==> src/rtl/bcd_adder.sv <==
// ---------------------------------------------------------------------------
// bcd_adder
//   Registered multi-digit BCD adder with a fixed one-cycle latency.
//   Adds two packed BCD operands plus a carry-in. The ripple runs from digit 0
//   upward, and the sum and the decimal carry-out are registered when
//   in_valid is high. out_valid follows in_valid one cycle later. While
//   in_valid is low, the result registers hold their previous values.
//
// Parameters
//   DIGITS        number of BCD digits per operand (1..8); W = 4*DIGITS
//
// Ports
//   clk           rising-edge clock
//   rst_n         asynchronous active-low reset
//   in_valid      operands valid; captured on the rising edge
//   augend        packed BCD operand A, digit 0 in bits [3:0]
//   addend        packed BCD operand B, same packing
//   input_carry   decimal carry into digit 0
//   bcd_result    registered packed BCD sum
//   output_carry  registered decimal carry out of the top digit
//   out_valid     one-cycle strobe marking a new result
//   digit_error   (only with BCD_ADDER_DIGIT_CHECK_EN) registered flag set
//                 when any captured operand digit exceeds 9
//
// Configuration
//   `define BCD_ADDER_DIGIT_CHECK_EN adds the digit_error output.
// ---------------------------------------------------------------------------
module bcd_adder #(
  parameter int DIGITS = 1
) (
  input  logic                  clk,
  input  logic                  rst_n,
  input  logic                  in_valid,
  input  logic [4*DIGITS-1:0]   augend,
  input  logic [4*DIGITS-1:0]   addend,
  input  logic                  input_carry,
  output logic [4*DIGITS-1:0]   bcd_result,
  output logic                  output_carry,
`ifdef BCD_ADDER_DIGIT_CHECK_EN
  output logic                  digit_error,
`endif
  output logic                  out_valid
);

  localparam int W = 4 * DIGITS;

  logic [W-1:0] result_d, result_q;
  logic         carry_d,  carry_q;
  logic         out_valid_q;

  // Ripple-carry decimal addition. Each digit is summed in 5 bits. If the
  // sum is above 9, adding 6 skips the six unused codes (10..15), and the
  // low nibble of that total is the decimal digit. Out-of-range operand
  // digits take the same path and are not saturated.
  always_comb begin
    logic [4:0] digit_sum;
    logic       carry_chain;
    // NOTE: every variable gets a default before the loop, so no path
    // leaves one unassigned and no latch is inferred.
    result_d    = '0;
    digit_sum   = '0;
    carry_chain = input_carry;
    for (int k = 0; k < DIGITS; k++) begin
      digit_sum = 5'(augend[4*k +: 4]) + 5'(addend[4*k +: 4]) + 5'(carry_chain);
      if (digit_sum > 5'd9) begin
        result_d[4*k +: 4] = 4'(digit_sum + 5'd6);
        carry_chain        = 1'b1;
      end else begin
        result_d[4*k +: 4] = digit_sum[3:0];
        carry_chain        = 1'b0;
      end
    end
    carry_d = carry_chain;
  end

  // NOTE: all state is updated with non-blocking assignments, so every
  // register samples the pre-edge value of its inputs. Each register has an
  // explicit reset value, and reset clears a result that is still in flight.
  always_ff @(posedge clk or negedge rst_n) begin
    if (!rst_n) begin
      result_q    <= '0;
      carry_q     <= 1'b0;
      out_valid_q <= 1'b0;
    end else begin
      out_valid_q <= in_valid;
      if (in_valid) begin
        result_q <= result_d;
        carry_q  <= carry_d;
      end
    end
  end

  assign bcd_result   = result_q;
  assign output_carry = carry_q;
  assign out_valid    = out_valid_q;

`ifdef BCD_ADDER_DIGIT_CHECK_EN
  logic digit_error_d, digit_error_q;

  // The flag is set if any digit of either operand is a non-BCD code (10..15).
  always_comb begin
    digit_error_d = 1'b0;
    for (int k = 0; k < DIGITS; k++) begin
      if ((augend[4*k +: 4] > 4'd9) || (addend[4*k +: 4] > 4'd9)) begin
        digit_error_d = 1'b1;
      end
    end
  end

  // The flag uses the same enable as the result, so it describes the
  // operation that bcd_result currently holds.
  always_ff @(posedge clk or negedge rst_n) begin
    if (!rst_n) begin
      digit_error_q <= 1'b0;
    end else if (in_valid) begin
      digit_error_q <= digit_error_d;
    end
  end

  assign digit_error = digit_error_q;
`endif

endmodule

==> config.mk <==
export PLATFORM = ihp-sg13g2
export DESIGN_NAME = bcd_adder
export DESIGN_NICKNAME = d
export VERILOG_FILES = /design/src/rtl/bcd_adder.sv
export SDC_FILE = /design/constraint.sdc
export NUM_CORES = 1
export LEC_CHECK = 0
export ABC_AREA = 1
export BUFFER_PORTS_ARGS = -buffer_cell sg13g2_buf_2
export CAP_MARGIN = 20
export CORE_AREA = 20 20 83 86
export DETAILED_ROUTE_END_ITERATION = 10
export DIE_AREA = 0 0 103 106
export PLACE_DENSITY_LB_ADDON = 0.1
export SETUP_SLACK_MARGIN = 0.4
export SYNTH_ARGS = -nofsm -noshare
export SYNTH_HDL_FRONTEND = slang
export SYNTH_SLANG_ARGS = --single-unit
==> constraint.sdc <==
create_clock -name clk -period 1.09 [get_ports clk]
set_input_delay 0.218 -clock clk [delete_from_list [all_inputs] [get_ports clk]]
set_output_delay 0.218 -clock clk [all_outputs]
set_load 0.03 [all_outputs]
==> ihp-sg13g2_excerpts/config.mk <==
# From ihp-sg13g2/config.mk (excerpt)
# A value set with ?= is a default, which the design's own settings replace.
export DONT_USE_CELLS += \
sg13g2_lgcp_1 \
sg13g2_sighold \
sg13g2_slgcp_1 \
sg13g2_dfrbp_2
export MIN_ROUTING_LAYER    ?= Metal2
export MAX_ROUTING_LAYER    ?= Metal5
==> ihp-sg13g2_excerpts/tech.lef <==
# From ihp-sg13g2/lef/sg13g2_tech.lef (excerpt)
LAYER Metal2
  TYPE ROUTING ;
  DIRECTION VERTICAL ;
  PITCH 0.48 ;
  WIDTH 0.20 ;
END Metal2
LAYER Metal3
  TYPE ROUTING ;
  DIRECTION HORIZONTAL ;
  PITCH 0.42 ;
  WIDTH 0.20 ;
END Metal3
LAYER Metal4
  TYPE ROUTING ;
  DIRECTION VERTICAL ;
  PITCH 0.48 ;
  WIDTH 0.20 ;
END Metal4
LAYER Metal5
  TYPE ROUTING ;
  DIRECTION HORIZONTAL ;
  PITCH 0.42 ;
  WIDTH 0.20 ;
END Metal5
# From ihp-sg13g2/lef/sg13g2_stdcell.lef (excerpt)
SITE CoreSite
  CLASS CORE ;
  SIZE 0.48 BY 3.78 ;
END CoreSite
==> ihp-sg13g2_excerpts/setRC.tcl <==
# From ihp-sg13g2/setRC.tcl (excerpt)
# kohm/um and pF/um, for estimates until the routed wires are extracted.
set_layer_rc -layer Metal2 -resistance 2.53519E-03 -capacitance 1.69121E-04
set_layer_rc -layer Metal3 -resistance 1.54329E-03 -capacitance 1.82832E-04
set_layer_rc -layer Metal4 -resistance 6.31424E-04 -capacitance 1.66454E-04
set_layer_rc -layer Metal5 -resistance 6.84051E-04 -capacitance 8.57431E-05
set_wire_rc -signal -resistance 2.07259E-03 -capacitance 1.73072E-04
set_wire_rc -clock -resistance 2.48603E-03 -capacitance 1.44812E-04
==> ihp-sg13g2_excerpts/cells.lib <==
/* Excerpt of the cell library that the flow read, with its values unchanged. Cells: for some kinds
   of gate, the type with the most instances after synthesis of the first run. Some cells of the
   worst setup path after synthesis of the first run are included. Delay tables are given for some
   arcs of that path. Further tables are examples, with their first few index points only. Other
   cells, attributes and tables are omitted. */
/* ihp-sg13g2/lib/sg13g2_stdcell_typ_1p20V_25C.lib */
library (sg13g2_stdcell_typ_1p20V_25C) {
  delay_model : table_lookup;
  capacitive_load_unit (1,pf);
  leakage_power_unit : "1pW";
  time_unit : "1ns";
  voltage_unit : "1V";
  nom_temperature : 25;
  nom_voltage : 1.2;
  operating_conditions (sg13g2_stdcell_typ_1p20V_25C) {
    process : 1;
    temperature : 25;
    voltage : 1.2;
  }
  power_lut_template (POWER_7x7ds1) {
    variable_1 : input_transition_time;
    variable_2 : total_output_net_capacitance;
  }
  lu_table_template (TIMING_DELAY_7x7ds1) {
    variable_1 : input_net_transition;
    variable_2 : total_output_net_capacitance;
  }
  power_lut_template (passive_POWER_7x1ds1) {
    variable_1 : input_transition_time;
  }
  cell (sg13g2_dfrbpq_1) {
    area : 48.9888;
    cell_leakage_power : 510.516;
    pin (Q) {
      direction : "output";
      function : "IQ";
    }
    pin (CLK) {
      direction : "input";
      capacitance : 0.00276968;
      internal_power () {
        rise_power (passive_POWER_7x1ds1) {
          index_1 ("0.0186, 0.0966, 0.174");
          values ( \
            "0.0110468, 0.0106605, 0.0106869" \
          );
        }
      }
    }
    pin (D) {
      direction : "input";
      capacitance : 0.00141962;
    }
    pin (RESET_B) {
      direction : "input";
      capacitance : 0.00508666;
    }
    ff (IQ,IQN) {
      clear : "RESET_B'";
      clocked_on : "CLK";
      next_state : "D";
    }
  }
  cell (sg13g2_inv_1) {
    area : 5.4432;
    cell_leakage_power : 63.0032;
    pin (Y) {
      direction : "output";
      function : "!(A)";
    }
    pin (A) {
      direction : "input";
      capacitance : 0.00286745;
    }
  }
  cell (sg13g2_inv_4) {
    area : 10.8864;
    pin (Y) {
      direction : "output";
      function : "!(A)";
      timing () {
        related_pin : "A";
        timing_sense : negative_unate;
        timing_type : combinational;
        cell_fall (TIMING_DELAY_7x7ds1) {
          index_1 ("0.0186, 0.0966, 0.174, 0.3294, 0.6408, 1.263, 2.5074");
          index_2 ("0.001, 0.0936, 0.156, 0.2592, 0.432, 0.72, 1.2");
          values ( \
            "0.0162646, 0.0721143, 0.106943, 0.164463, 0.260761, 0.421334, 0.688736", \
            "0.0319803, 0.117677, 0.155566, 0.214491, 0.310953, 0.471342, 0.73874", \
            "0.0399339, 0.151627, 0.196367, 0.260684, 0.359729, 0.520436, 0.787565", \
            "0.0498548, 0.202455, 0.260076, 0.338028, 0.4494, 0.616963, 0.884761", \
            "0.0632911, 0.277363, 0.355427, 0.458509, 0.59727, 0.791468, 1.07765", \
            "0.0809626, 0.381209, 0.492814, 0.63427, 0.822692, 1.06998, 1.41155", \
            "0.10351, 0.516585, 0.67809, 0.883321, 1.14304, 1.48649, 1.93155" \
          );
        }
      }
    }
    pin (A) {
      direction : "input";
      capacitance : 0.0112211;
    }
  }
  cell (sg13g2_nand2_1) {
    area : 7.2576;
    cell_leakage_power : 81.2456;
    pin (Y) {
      direction : "output";
      function : "!(A*B)";
      internal_power () {
        related_pin : "B";
        rise_power (POWER_7x7ds1) {
          index_1 ("0.0186, 0.0966");
          index_2 ("0.001, 0.0234");
          values ( \
            "0.00191815, 0.00206323", \
            "0.00176814, 0.00192937" \
          );
        }
      }
    }
    pin (A) {
      direction : "input";
      capacitance : 0.00288593;
    }
    pin (B) {
      direction : "input";
      capacitance : 0.00297812;
    }
  }
  cell (sg13g2_nand2_2) {
    area : 10.8864;
    pin (Y) {
      direction : "output";
      function : "!(A*B)";
      timing () {
        related_pin : "A";
        timing_sense : negative_unate;
        timing_type : combinational;
        cell_rise (TIMING_DELAY_7x7ds1) {
          index_1 ("0.0186, 0.0966, 0.174, 0.3294, 0.6408, 1.263, 2.5074");
          index_2 ("0.001, 0.0468, 0.078, 0.1296, 0.216, 0.36, 0.6");
          values ( \
            "0.0204448, 0.0866931, 0.130066, 0.201709, 0.321519, 0.521535, 0.854174", \
            "0.0389719, 0.129352, 0.17423, 0.246253, 0.366263, 0.566894, 0.898911", \
            "0.0479238, 0.162963, 0.213153, 0.287989, 0.408361, 0.608127, 0.94122", \
            "0.0586559, 0.215349, 0.278572, 0.365618, 0.493871, 0.696396, 1.0294", \
            "0.0700427, 0.290943, 0.376267, 0.490198, 0.644725, 0.866484, 1.20814", \
            "0.0791267, 0.387389, 0.510154, 0.665455, 0.870482, 1.14542, 1.53377", \
            "0.0791996, 0.503868, 0.678895, 0.90381, 1.19155, 1.56492, 2.05927" \
          );
        }
      }
    }
    pin (A) {
      direction : "input";
      capacitance : 0.00559162;
    }
    pin (B) {
      direction : "input";
      capacitance : 0.00571313;
    }
  }
  cell (sg13g2_nor2_1) {
    area : 7.2576;
    cell_leakage_power : 82.9235;
    pin (Y) {
      direction : "output";
      function : "!(A+B)";
    }
    pin (A) {
      direction : "input";
      capacitance : 0.00304068;
    }
    pin (B) {
      direction : "input";
      capacitance : 0.00291906;
    }
  }
  cell (sg13g2_o21ai_1) {
    area : 9.072;
    pin (Y) {
      direction : "output";
      function : "!((A1+A2)*B1)";
      timing () {
        related_pin : "A1";
        timing_sense : negative_unate;
        timing_type : combinational;
        cell_rise (TIMING_DELAY_7x7ds1) {
          index_1 ("0.0186, 0.0966, 0.174, 0.3294, 0.6408, 1.263, 2.5074");
          index_2 ("0.001, 0.0234, 0.039, 0.0648, 0.108, 0.18, 0.3");
          values ( \
            "0.0668415, 0.223627, 0.330984, 0.508018, 0.804765, 1.29807, 2.12143", \
            "0.0953483, 0.256032, 0.363672, 0.540956, 0.837477, 1.33134, 2.15476", \
            "0.113884, 0.283765, 0.391799, 0.569293, 0.86581, 1.36012, 2.18272", \
            "0.14018, 0.334521, 0.447091, 0.626565, 0.923634, 1.41808, 2.24234", \
            "0.177062, 0.419033, 0.545726, 0.737104, 1.04045, 1.5361, 2.35958", \
            "0.230108, 0.545586, 0.69841, 0.92049, 1.25197, 1.76604, 2.59242", \
            "0.311662, 0.729801, 0.929623, 1.20332, 1.59581, 2.17108, 3.04503" \
          );
        }
      }
    }
    pin (A1) {
      direction : "input";
      capacitance : 0.00337155;
    }
    pin (A2) {
      direction : "input";
      capacitance : 0.0033406;
    }
    pin (B1) {
      direction : "input";
      capacitance : 0.00320963;
    }
  }
  cell (sg13g2_xor2_1) {
    area : 14.5152;
    cell_leakage_power : 184.817;
    pin (X) {
      direction : "output";
      function : "(A^B)";
    }
    pin (A) {
      direction : "input";
      capacitance : 0.00574527;
    }
    pin (B) {
      direction : "input";
      capacitance : 0.00513561;
    }
  }
}
=== Cells and area after synthesis of the first run, for the excerpt's cell types ===
{| class="wikitable"
|+ Instances and area
! cell type !! number !! total area (µm²)
|-
| nand2_1 || 12 || 87.1
|-
| nand2_2 || 11 || 119.8
|-
| dfrbpq_1 || 6 || 293.9
|-
| inv_1 || 5 || 27.2
|-
| xor2_1 || 4 || 58.1
|-
| nor2_1 || 4 || 29.0
|-
| o21ai_1 || 2 || 18.1
|-
| inv_4 || 1 || 10.9
|-
| types not in the excerpt (7) || 10 || 119.8
|-
| total || 55 || 763.9
|}

=== Cell delays on the worst setup path before layout of the first run ===
No wires, ideal clock.

* Kind: input -> register
* Input arrival: 0.2180 ns

{| class="wikitable"
|+ Arc by arc
! cell type !! timing arc !! edges !! slew at the input (ns) !! fanout !! load (pF) !! cell delay (ns)
|-
| inv_4 || A -> Y || rise -> fall || 0.0000 || 2 || 0.0089 || 0.0167
|-
| o21ai_1 || A1 -> Y || fall -> rise || 0.0102 || 2 || 0.0081 || 0.1136
|-
| nand2_1 || A -> Y || rise -> fall || 0.1154 || 1 || 0.0055 || 0.0798
|-
| nand2_2 || A -> Y || fall -> rise || 0.0601 || 2 || 0.0080 || 0.0424
|-
| nand2_1 || A -> Y || rise -> fall || 0.0344 || 2 || 0.0083 || 0.0668
|-
| nand2_2 || A -> Y || fall -> rise || 0.0664 || 2 || 0.0059 || 0.0404
|-
| nand2_1 || A -> Y || rise -> fall || 0.0326 || 1 || 0.0055 || 0.0538
|-
| nand2_2 || A -> Y || fall -> rise || 0.0457 || 2 || 0.0086 || 0.0393
|-
| nand2_2 || A -> Y || rise -> fall || 0.0414 || 3 || 0.0112 || 0.0576
|-
| nand2_2 || A -> Y || fall -> rise || 0.0490 || 2 || 0.0086 || 0.0402
|-
| nand2_2 || A -> Y || rise -> fall || 0.0354 || 2 || 0.0110 || 0.0552
|-
| nand2_2 || A -> Y || fall -> rise || 0.0487 || 1 || 0.0057 || 0.0353
|-
| nand2_2 || A -> Y || rise -> fall || 0.0355 || 1 || 0.0055 || 0.0426
|-
| nand2_2 || A -> Y || fall -> rise || 0.0322 || 1 || 0.0014 || 0.0243
|}

* Data arrival time: 0.9261 ns
* Data required time: 0.9730 ns
* Slack: 0.0469 ns

==> metrics, run 1 <==
status finished, final reports clean; worst hold-check path type input pin to register; TritonCTS buffer count 3; root buf cell buf_2; setup slack, reg-to-reg around 650 ps; Mapped Area 763.9 µm²; peak supply drop ~2800 µV; share of the synthesized area in the top cell type 38.48%; Finished Layout Cells 93; Worst R2R Path Depth 1; Tap Cells 0; Critical R2R Capture output_carry; clock tree sinks 6; Slew HR 94.15%; Post-Syn Area per Cell 13.89 µm²; vias per inst 4.333; Post-Synthesis Cells 55; row count 16; clk buf depth 2; Die Area 10,920 µm²; YS warnings 1; initial antenna violation count 0; hold path cells 1; Slew @ Worst Pin 146.6 ps; design area roughly 1300 µm²; syn nets 67; largest cells by area after synthesis dfrbpq_1 (38%), nand2_2 (16%), nand2_1 (11%), xor2_1 (7.6%), nor2_1 (3.8%); combinational share of power 40.9%; DRT iter0 DRCs 21; n_diodes 0; Min Hold Slack 218.5 ps; DIE HEIGHT 106 µm; I/O pin total 18; CP Launch Type input pin; hpwl dp approximately 1200 µm; share of cells above drive strength 1 about 48%; Psw 0.2103 mW; WP data arrival 1010 ps; fin. max-slew vios 0; most common cell after layout, fill and taps aside buf_1; Setup crit end kind register; post-route ant nets 0; Clk pwr share between 10% and 20%; CP Class input pin to register; commonest non-fill, non-tap cells in the layout buf_1 (17), nand2_2 (15), buf_2 (11), nand2_1 (8), buf_8 (7); DR WL/cell 16.22 µm; clock latency on the worst-skew pair 150 ps; CTS tree built; grt ovf 0; CP max FO 3; sw frac 26.31%; vias in the first global route 428; Period Utilization, post-route 89.45%; Area after DPL 1020 µm²; RSZ-0062 raised after global routing yes; post-synthesis sequential area ratio approximately two fifths; GRT Overall Usage 2.052%; clk_skew 0 ps; initial core utilization 20.24%; Hold Vio Cnt, Final 0; fmax 1.026 GHz; Die Wd 103 µm; Post-Place Cells 85; WP data required 1120 ps; first-pass GRT wire length 2311 µm; core area approximately 3800 µm²; final WL around 1500 µm; Initial DRT Pass Iterations 4; Max H-tree Level 1; RR Startpoint output_carry; largest area contributor in the netlist dfrbpq_1; gpl congestion 0.4914; Clock Pin Slew Worst Setup and Hold Paths 40 ps; Pint 0.5887 mW; fin crit period 975.1 ps; number of max-cap violations 0; vias 403; Area growth, synth to finish 72.68%; Yosys reg bits 6; Power Density 605.8 nW/µm²; # DRC 0; Synth cell types 15; hold path start in_valid; Final Power 0.7991 mW; leakage power 162.8 nW; Nets ~110; Sequential Power Share a little under half; count of final setup violators 0; number of port buffers 17; max-fanout violation count 0; worst hold endpoint out_valid; largest net degree at the start of global routing 9
what timing repair did:
| action | in CTS | in global routing |
|---|---|---|
| setup buffers | 4 | 1 |
| hold buffers | 0 | 0 |
| resized for setup | 7 | 20 |
| endpoints found under the setup margin | 4 | 9 |
| pin swaps | 5 | 3 |
final cells by class:
class / instances / area, µm²
Inverter: 6 / 43.55
Fill cell: 260 / 2455
Clock buffer: 3 / 27.22
Timing Repair Buffer: 35 / 497.1
Sequential cell: 6 / 297.6
Multi-Input combinational cell: 43 / 453.6
metal layers:
| layer | routed length [µm] | track usage [%] |
|---|---|---|
| Metal2 | 826 | 5.149 |
| Metal3 | 678 | 3.325 |
| Metal4 | 3 | 0 |
| Metal5 | 0 | 0 |
logic make-up after synthesis:
| logic type | after synthesis | synth area share (%) |
|---|---|---|
| and+or+nand+nor | 31 | 35.87 |
| xor gates and xnor gates | 6 | 11.40 |
| DFF | 6 | 38.48 |
| buffers and inverters | 6 | 4.988 |
| AOI/OAI and AO/OA | 5 | 6.651 |
| muxes | 1 | 2.613 |
cell usage after synthesis:
| library cell | count |
|---|---|
| inv_1 | 5 |
| a21oi_2 | 1 |
| mux2_2 | 1 |
| a21oi_1 | 2 |
| nand2b_1 | 1 |
| dfrbpq_1 | 6 |
| xnor2_1 | 2 |
| inv_4 | 1 |
| o21ai_1 | 2 |
| nand2_1 | 12 |
| xor2_1 | 4 |
| nand2_2 | 11 |
| nand3_1 | 2 |
| nor2_1 | 4 |
| nor2_2 | 1 |
power groups by stage:
stage | clock [mW] | combinational [mW] | sequential (mW)
2_1_floorplan | 0 | 0.108 | 0.398
3_3_place_gp | 0 | 0.236 | 0.361
3_5_place_dp | 0 | 0.236 | 0.361
4_1_cts | 0.105 | 0.259 | 0.358
5_1_grt | 0.117 | 0.354 | 0.372
6_report | 0.103 | 0.327 | 0.369
state kept, by name, summed over array words and instances (netlist names):
name and flops:
bcd_result 4, out_valid 1, output_carry 1
worst max-delay path by stage:
| stage | start | to | slack (ps) | cells past startpoint |
|---|---|---|---|---|
| floorplan | augend[0] | bcd_result[1] | 50 | 12 |
| global placement | augend[0] | bcd_result[1] | -90 | 15 |
| detailed placement | augend[0] | bcd_result[1] | -90 | 15 |
| CTS | addend[0] | bcd_result[1] | 120 | 13 |
| global route | addend[0] | bcd_result[1] | 30 | 14 |
| finish | addend[0] | output_carry | 110 | 13 |
metrics by stage:
step / worst slack [ps] / TNS (ps) / utilization, %
2_1_floorplan: 53.85 / 0 / -
3_3_place_gp: -85.16 / -222.1 / 27.02
3_5_place_dp: -87.26 / -230.2 / 27.02
4_1_cts: 120.3 / 0 / 30.77
5_1_grt: 30.64 / 0 / 34.95
6_report: 114.9 / 0 / 34.95
critical path, stage by stage:
cell     delay, ps
buf_16          60
nor2_2          60
o21ai_1         70
nand2_1         50
nand2_2         60
nand2_2         40
nand2_2         60
nand2_2         40
nand2_2         60
inv_4           40
nand2_2         60
buf_1           70
mux2_2         120
(Power assumes the default switching activity.)
==> run 2: changes to the inputs <==
Settings changed: HOLD_SLACK_MARGIN set to 0.05, REMOVE_ABC_BUFFERS set to 1.
==> run 2 against run 1 <==
Cell count unchanged. Clock skew did not move. Largest power group unchanged. Fmax barely moved. Critical endpoint is now bcd_result[1]. Combinational power is 13% lower. Power decreased by 7.0%.
==> metrics, run 2 (same netlist as run 1, synthesis figures left out) <==
Post-Place Cells 86; I/O pin total 18; Final Power 0.7433 mW; vias in the first global route 420; Tap Cells 0; number of max-cap violations 0; Nets 107; max-fanout violation count 0; CP Launch Type input pin; Clock Pin Slew Worst Setup and Hold Paths 40 ps; Sequential Power Share 48.5%; Setup crit end kind register; grt ovf 0; CTS tree built; crit-path max cell delay ~120 ps; initial antenna violation count 0; post-route ant nets 0; fin crit period approximately 980 ps; clock latency on the worst-skew pair 140 ps; fmax 1.025 GHz; DRT iter0 DRCs 25; Pint 0.5430 mW; combinational share of power 38.1%; clk_skew 0 ps; Min Hold Slack 221.8 ps; Clk pwr share 13.5%; most used cell, CP nand2_2; DR WL/cell ~16 µm; Max H-tree Level 1; vias per inst 4.258; core area 3774 µm²; max FFs per register 4; status finished, final reports clean; clock tree sinks 6; Die Wd slightly above 100 µm; row count 16; Finished Layout Cells between 90 and 100; final setup margin approximately 110 ps; clk buf depth 2; DIE HEIGHT approximately 110 µm; setup slack, reg-to-reg 660 ps; largest net degree at the start of global routing 9; Psw 0.2002 mW; Slew @ Worst Pin 131.2 ps; root buf cell buf_2; worst hold-check path type input pin to register; CP Class input pin to register; Hold Vio Cnt, Final 0; number of port buffers 17; hpwl dp 1269 µm; vias 396; Period Utilization, post-route about 90%; initial core utilization 20.24%; Die Area 10,920 µm²; sw frac a little over a quarter; Initial DRT Pass Iterations 4; pre-CTS setup slack -87.07 ps; WP data required 1120 ps; worst-path cell chain buf_16 -> nor2_2 -> o21ai_1 -> buf_1 -> xor2_1 -> inv_1 -> nand2_2 -> nand2_2 -> nand2_2 -> nand2_2 -> nand2_2 -> nand2_2 -> nand2_2; CP max FO 3; CTS Hold Bufs 0; share of cells above drive strength 1 44.09%; # DRC 0; Area growth, synth to finish 56.53%; GRT Overall Usage 2.071%; n_diodes 0; CP max-delay cell xor2_1; most common cell after layout, fill and taps aside buf_1; RSZ-0062 raised after global routing yes; fin. max-slew vios 0; commonest non-fill, non-tap cells in the layout buf_1 (18), nand2_2 (14), buf_2 (14), nand2_1 (9), dfrbpq_1 (6); peak supply drop 1632 µV; WP data arrival 1000 ps; Power Density roughly 620 nW/µm²; Slew HR 94.77%; count of final setup violators 0; final WL approximately 1500 µm; TritonCTS buffer count 3; leakage power approximately 170 nW; first-pass GRT wire length 2397 µm; gpl congestion about 0.49
==> run 2: cell count changes in the layout (fill, tap and decap cells not counted) <==
cell	before	now
buf_4	0	1
buf_2	11	14
nand2_2	15	14
buf_8	7	4
inv_2	0	1
buf_16	3	1
inv_4	2	1
nand2_1	8	9
buf_1	17	18
dfrbpq_1	4	6
dfrbpq_2	2	0
==> run 2: path summary, 6_finish.rpt <==
kind,cells past startpoint,endpoint,start
setup / recovery,13,bcd_result[1],addend[0]
hold / removal,1,out_valid,in_valid
setup reg to reg,2,bcd_result[0],bcd_result[0]
hold reg to reg,2,bcd_result[3],bcd_result[3]
max in group asynchronous,1,bcd_result[3],rst_n
min in group asynchronous,1,output_carry,rst_n
==> run 2: cell type report <==
cell class                 instances  area (µm²)
clock buffer                       3       27.22
fill                             268        2578
sequential                         6       293.9
inverter                           6       39.92
multi-input combinational         43       450.0
timing repair buffer              35       384.7
==> run 2: routing by layer <==
layer / track usage, % / wire [µm] / up-vias
Metal5: 0 / 0 / -
Metal4: 0 / 0 / 0
Metal3: 3.292 / 694 / 0
Metal2: 5.287 / 815 / 146
Metal1: - / - / 250
==> run 2: metrics by stage <==
stage / util [%] / setup TNS [ps] / area (µm²)
4_1_cts: 30.38 / 0 / 1147
5_1_grt: 31.68 / 0 / 1196
3_5_place_dp: 27.02 / -279.7 / 1020
2_1_floorplan: - / 0 / 763.9
6_report: 31.68 / 0 / 1196
3_3_place_gp: 27.02 / -256.3 / 1020
==> run 2: critical path, delay by kind of cell <==
family	cells	cell delay (ps)
XOR/XNOR	1	120
AO/OA/AOI/OAI	1	110
buffers and inverters	3	210
AND/OR/NAND/NOR	8	350
==> run 2: power groups by stage <==
stage	Sequential [mW]	Combinational (mW)	Clock (mW)
5_1_grt	0.363	0.312	0.110
3_5_place_dp	0.361	0.237	0
3_3_place_gp	0.361	0.237	0
6_report	0.360	0.283	0.100
4_1_cts	0.358	0.263	0.101
2_1_floorplan	0.398	0.105	0
==> run 2: what timing repair did <==
item / CTS / global route
setup buffers: 4 / 0
endpoints found under the setup margin: 4 / 7
resized for setup: 9 / 6
pin swaps: 5 / 6
